===== src/rtl/dtc_seq_engine.sv =====
// Sequential decision-tree classifier: walks one node of a loadable table per clock.
// Optional macro DTC_PERF_CNT_EN builds the completed-classification counter on perf_cnt.
module dtc_seq_engine #(
    parameter int N_FEAT        = 12,
    parameter int CLS_W         = 3,
    parameter int NODE_AW       = 7,
    parameter int MAX_DEPTH     = 12,
    parameter int DEFAULT_CLASS = 0,
    parameter int FW            = $clog2(N_FEAT),
    parameter int ENT_W         = 1 + FW + 2*NODE_AW
) (
    input  logic               clk,
    input  logic               rst,
    input  logic               cfg_we,
    input  logic [NODE_AW-1:0] cfg_addr,
    input  logic [ENT_W-1:0]   cfg_wdata,
    output logic               cfg_err,
    input  logic               in_valid,
    output logic               in_ready,
    input  logic [N_FEAT-1:0]  in_feat,
    output logic               out_valid,
    input  logic               out_ready,
    output logic [CLS_W-1:0]   out_class,
    output logic               out_err,
    output logic [31:0]        perf_cnt
);

    localparam int N_ENT   = 1 << NODE_AW;
    localparam int DEPTH_W = $clog2(MAX_DEPTH + 1);
    localparam logic [ENT_W-1:0] DEF_ENT =
        {1'b1, {(ENT_W-1-CLS_W){1'b0}}, CLS_W'(DEFAULT_CLASS)};

    typedef enum logic [1:0] {S_IDLE, S_WALK, S_DONE} state_t;

    state_t             state_q, state_d;
    logic [ENT_W-1:0]   table_q [N_ENT];
    logic [NODE_AW-1:0] addr_q, addr_d;
    logic [DEPTH_W-1:0] depth_q, depth_d;
    logic [N_FEAT-1:0]  feat_q, feat_d;
    logic [CLS_W-1:0]   cls_q, cls_d;
    logic               err_q, err_d;
    logic               cfg_err_q;

    logic [ENT_W-1:0]   ent;
    logic [FW-1:0]      feat_idx;
    logic               feat_bit;
    logic [NODE_AW-1:0] next_addr;
    logic               cfg_wr;

    assign cfg_wr    = cfg_we && (state_q == S_IDLE);
    assign in_ready  = (state_q == S_IDLE);
    assign out_valid = (state_q == S_DONE);
    assign out_class = cls_q;
    assign out_err   = err_q;
    assign cfg_err   = cfg_err_q;

    always_comb begin
        ent       = table_q[addr_q];
        feat_idx  = ent[2*NODE_AW +: FW];
        feat_bit  = 1'b0;
        // Indices past the last feature fall through and read as 0.
        for (int i = 0; i < N_FEAT; i++) begin
            if (feat_idx == FW'(i)) feat_bit = feat_q[i];
        end
        next_addr = feat_bit ? ent[0 +: NODE_AW] : ent[NODE_AW +: NODE_AW];
    end

    always_comb begin
        state_d = state_q;
        addr_d  = addr_q;
        depth_d = depth_q;
        feat_d  = feat_q;
        cls_d   = cls_q;
        err_d   = err_q;
        case (state_q)
            S_IDLE: begin
                if (in_valid) begin
                    feat_d  = in_feat;
                    addr_d  = '0;
                    depth_d = '0;
                    state_d = S_WALK;
                end
            end
            S_WALK: begin
                if (ent[ENT_W-1]) begin
                    cls_d   = ent[CLS_W-1:0];
                    err_d   = 1'b0;
                    state_d = S_DONE;
                end else if (depth_q == DEPTH_W'(MAX_DEPTH)) begin
                    cls_d   = CLS_W'(DEFAULT_CLASS);
                    err_d   = 1'b1;
                    state_d = S_DONE;
                end else begin
                    addr_d  = next_addr;
                    depth_d = depth_q + 1'b1;
                end
            end
            S_DONE: begin
                if (out_ready) state_d = S_IDLE;
            end
            default: state_d = S_IDLE;
        endcase
    end

    always_ff @(posedge clk) begin
        if (rst) begin
            state_q   <= S_IDLE;
            cls_q     <= '0;
            err_q     <= 1'b0;
            cfg_err_q <= 1'b0;
        end else begin
            state_q   <= state_d;
            cls_q     <= cls_d;
            err_q     <= err_d;
            cfg_err_q <= cfg_we && (state_q != S_IDLE);
        end
    end

    always_ff @(posedge clk) begin
        addr_q  <= addr_d;
        depth_q <= depth_d;
        feat_q  <= feat_d;
    end

    // Reset wipes the whole table back to default leaves; software reloads it.
    always_ff @(posedge clk) begin
        if (rst) begin
            for (int i = 0; i < N_ENT; i++) table_q[i] <= DEF_ENT;
        end else if (cfg_wr) begin
            table_q[cfg_addr] <= cfg_wdata;
        end
    end

`ifdef DTC_PERF_CNT_EN
    logic [31:0] perf_q;

    always_ff @(posedge clk) begin
        if (rst) begin
            perf_q <= '0;
        end else if ((state_q == S_DONE) && out_ready) begin
            perf_q <= perf_q + 32'd1;
        end
    end

    assign perf_cnt = perf_q;
`else
    assign perf_cnt = '0;
`endif

endmodule


===== config.mk =====
export PLATFORM = asap7
export DESIGN_NAME = dtc_seq_engine
export DESIGN_NICKNAME = d
export VERILOG_FILES = /design/src/rtl/dtc_seq_engine.sv
export SDC_FILE = /design/constraint.sdc
export NUM_CORES = 2
export LEC_CHECK = 0
export BUFFER_PORTS_ARGS = -buffer_cell BUFx2_ASAP7_75t_R
export CORE_MARGIN = 1
export CORE_UTILIZATION = 64
export CORNER = BC
export CTS_BUF_LIST = BUFx4_ASAP7_75t_R BUFx8_ASAP7_75t_R
export DETAILED_ROUTE_END_ITERATION = 6
export PLACE_DENSITY = 0.83
export SETUP_SLACK_MARGIN = 40.0
export SYNTH_ARGS = -nofsm -noshare
export SYNTH_HDL_FRONTEND = slang
export SYNTH_SLANG_ARGS = --single-unit

===== constraint.sdc =====
# times in ps, capacitances in fF
create_clock -name clk -period 470 [get_ports clk]
set_input_delay 94 -clock clk [delete_from_list [all_inputs] [get_ports clk]]
set_output_delay 94 -clock clk [all_outputs]
set_load 1 [all_outputs]

==> impl_metrics.json <==
{
  "slowest_stage": "OA211x2",
  "vias_per_cell": 9.43,
  "start_kind": "flop",
  "diodes": 0,
  "synthCells": 14300,
  "route.m3.wl_um": 22300,
  "slowest_delay_ps": 77,
  "clk_pin_slew_ps": 12,
  "cts_buffers": 287,
  "routed-via-count": 135000,
  "crit_required_ps": 566,
  "dr.pass1.iters": 6,
  "dp_hpwl_um": 28900,
  "drc": 0,
  "fin_worst_skew_ps": 8.67,
  "maxCapViolations": 0,
  "slew_headroom_pct": -8.04,
  "io_pins": 82,
  "ys_seq_area_share_pct": 39.9,
  "drive_gt1_share_pct": 32.4,
  "grt_max_degree": 138,
  "period_share_pct": 96.0,
  "nets": 13600,
  "rr_worst_depth": 11,
  "hold_violations": 0,
  "floorplan.initialDensity_pct": 64.3,
  "synthFlopType": "DFFHQNx1",
  "setup.worst_path.end_class": "flop",
  "cp.arrival_ps": 548,
  "slew_viol_final": 25,
  "synth_seq_cells": 2469,
  "fin_crit_ps": 451,
  "cts_tree": "done",
  "fin_setup_tns_ps": 0,
  "route.m4.wl_um": 9040,
  "crit_type": "reg2reg",
  "antenna_left": 0,
  "path_max_fanout": 113,
  "grt_overflow": 0,
  "finalSetupViolations": 0,
  "wl_um": 46700,
  "wl_per_cell_um": 3.26,
  "rsz0062_at_grt": "yes",
  "crit_chain": "BUFx6f > BUFx6f > OA211x2 > OA21x2 > OR3x1 > OA211x2 > OR3x1 > AND3x1 > AO21x1 > AO21x1 > AO32x1",
  "powerDensity_nw_per_um2": 8480,
  "insertion_delay_ps": 100,
  "vdd_drop_max_v": 0.00432,
  "clk_path_buf_depth": 4,
  "syn2layout_area_growth_pct": 1.66,
  "root_buffer": "BUFx8",
  "hold_class": "in2reg",
  "violations": "slew limit",
  "die_w_um": 55.1,
  "die-area_um2": 3040,
  "row_count": 196,
  "core_area_um2": 2810,
  "port_buffers": 49,
  "htree_levels": 5,
  "drt-initial-drc-count": 4270,
  "final_area_um2": 1840,
  "yosysWarnings": 1,
  "m2_length_um": 13700,
  "run_status": "finished with violations",
  "grt_pass1_wl_um": 68100,
  "synthArstFlopShare_pct": 0,
  "place.gp.congestion": 0.619,
  "grt_pass1_vias": 116000,
  "die_y_um": 55.1,
  "tightest_slew_ps": 346,
  "synth_cell_types": 47,
  "grt_usage_pct": 17.6,
  "syn_area_per_cell_um2": 0.126,
  "fmax_ghz": 2.22,
  "post_dp_cell_area_um2": 1760,
  "syn_area_um2": 1810,
  "hold_depth": 3,
  "cts_num_sinks": 2469,
  "leakage_uw": 1.35
}
[layer usage]
metal / up-vias / global-route usage [%] / part of all wire (%)
M5: 41 / 3.66 / 3.3
M3: 13300 / 35.6 / 48
M6: 2 / 0 / 0.086
M1: 47900 / - / -
M7: - / 0 / 0
M4: 1288 / 6.90 / 19
M2: 72400 / 40.2 / 29
[power by group]
group | internal [uW] | total [uW] | switching, uW | leakage, uW
sequential | 7990 | 8030 | 35.5 | 0.402
combinational | 163 | 678 | 515 | 0.886
clock | 3920 | 6850 | 2940 | 0.0635
total | 12100 | 15600 | 3490 | 1.35
[stage by stage]
| stage | hold slack, ps | cells | power, uW | worst slack (ps) | util (%) |
|---|---|---|---|---|---|
| 4_1_cts | 1.92 | 14300 | 15500 | 46.8 | 65.3 |
| 3_3_place_gp | 41.6 | 13800 | 8920 | 45.4 | 62.6 |
| 6_report | 19.1 | 14300 | 15600 | 18.9 | 65.4 |
| 5_1_grt | 8.66 | 14300 | 15800 | 35.8 | 65.4 |
| 3_5_place_dp | 41.5 | 13800 | 8930 | 45.8 | 62.6 |
| 2_1_floorplan | 39.2 | 14300 | 8840 | 112 | - |
[sequential cells by signal, summed over array words and instances, names as in the netlist, named ones only]
| name | cells |
|---|---|
| out_err | 1 |
| table_q | 2432 |
| out_class | 3 |
| depth_q | 4 |
| addr_q | 7 |
| state_q | 2 |
| feat_q | 12 |
| cfg_err | 1 |
[cells in the final DEF (no fill, tap or decap), types with 363 or more instances in the layout]
| cell | netlist | final |
|---|---|---|
| AND3x1 | 366 | 363 |
| AO21x1 | 1127 | 1127 |
| AO32x1 | 451 | 451 |
| DFFHQNx1 | 2469 | 2463 |
| INVx1 | 1361 | 1356 |
| NAND2x1 | 1073 | 1073 |
| OA211x2 | 997 | 997 |
| OA21x2 | 2028 | 2028 |
| OAI21x1 | 1397 | 1397 |
| OR3x1 | 677 | 677 |
[layout make-up]
type                            count  area, um2
Sequential cell                  2469        720
Tap cell                          590       17.2
Fill cell                       13200        973
Tie cell                           32       1.40
Inverter                         1362       59.8
Multi-Input combinational cell   8801        902
Clock buffer                      450       72.0
Timing Repair Buffer              572       60.6
Clock inverter                     37       3.09
[synthesized netlist by cell type (220+ instances only)]
| cell | n | area (um2) |
|---|---|---|
| DFFHQNx1 | 2469 | 720 |
| AO21x1 | 1127 | 98.6 |
| OAI21x1 | 1397 | 163 |
| AND3x1 | 366 | 32.0 |
| OA211x2 | 997 | 116 |
| BUFx2 | 1616 | 118 |
| AO32x1 | 451 | 52.6 |
| NAND2x1 | 1073 | 93.9 |
| AND2x2 | 220 | 19.2 |
| OR3x1 | 677 | 59.2 |
| INVx1 | 1361 | 59.5 |
| OA21x2 | 2028 | 207 |
[critical path, delay by kind of cell (launching register included)]
family	cells	cell delay (ps)
AOI/OAI and AO/OA	6	184
and+or+nand+nor	3	69
DFF	1	60
buffers and inverters	2	51
[cell families after synthesis]
kind of cell    synth area share [%]
compound gates                  36.7
buf+inv                         10.2
simple gates                    13.2
flops                           39.9
xor+xnor                     0.00888
other cells                  0.00242
[timing repair]
action | in CTS | in global routing
setup buffers | 0 | 19
setup endpoints to repair | 0 | 18
endpoints found under the hold margin | 10 | 0
gates resized for setup | 0 | 15
hold buffers | 10 | 0
[path summary, 6_finish.rpt]
kind,start,slack (ps),to
setup reg to reg,flop,19,flop
hold / removal,in_feat[2],19,feat_q[2]
setup / recovery,flop,19,flop
hold reg to reg,addr_q[2],42,flop
(Power assumes the default switching activity.)
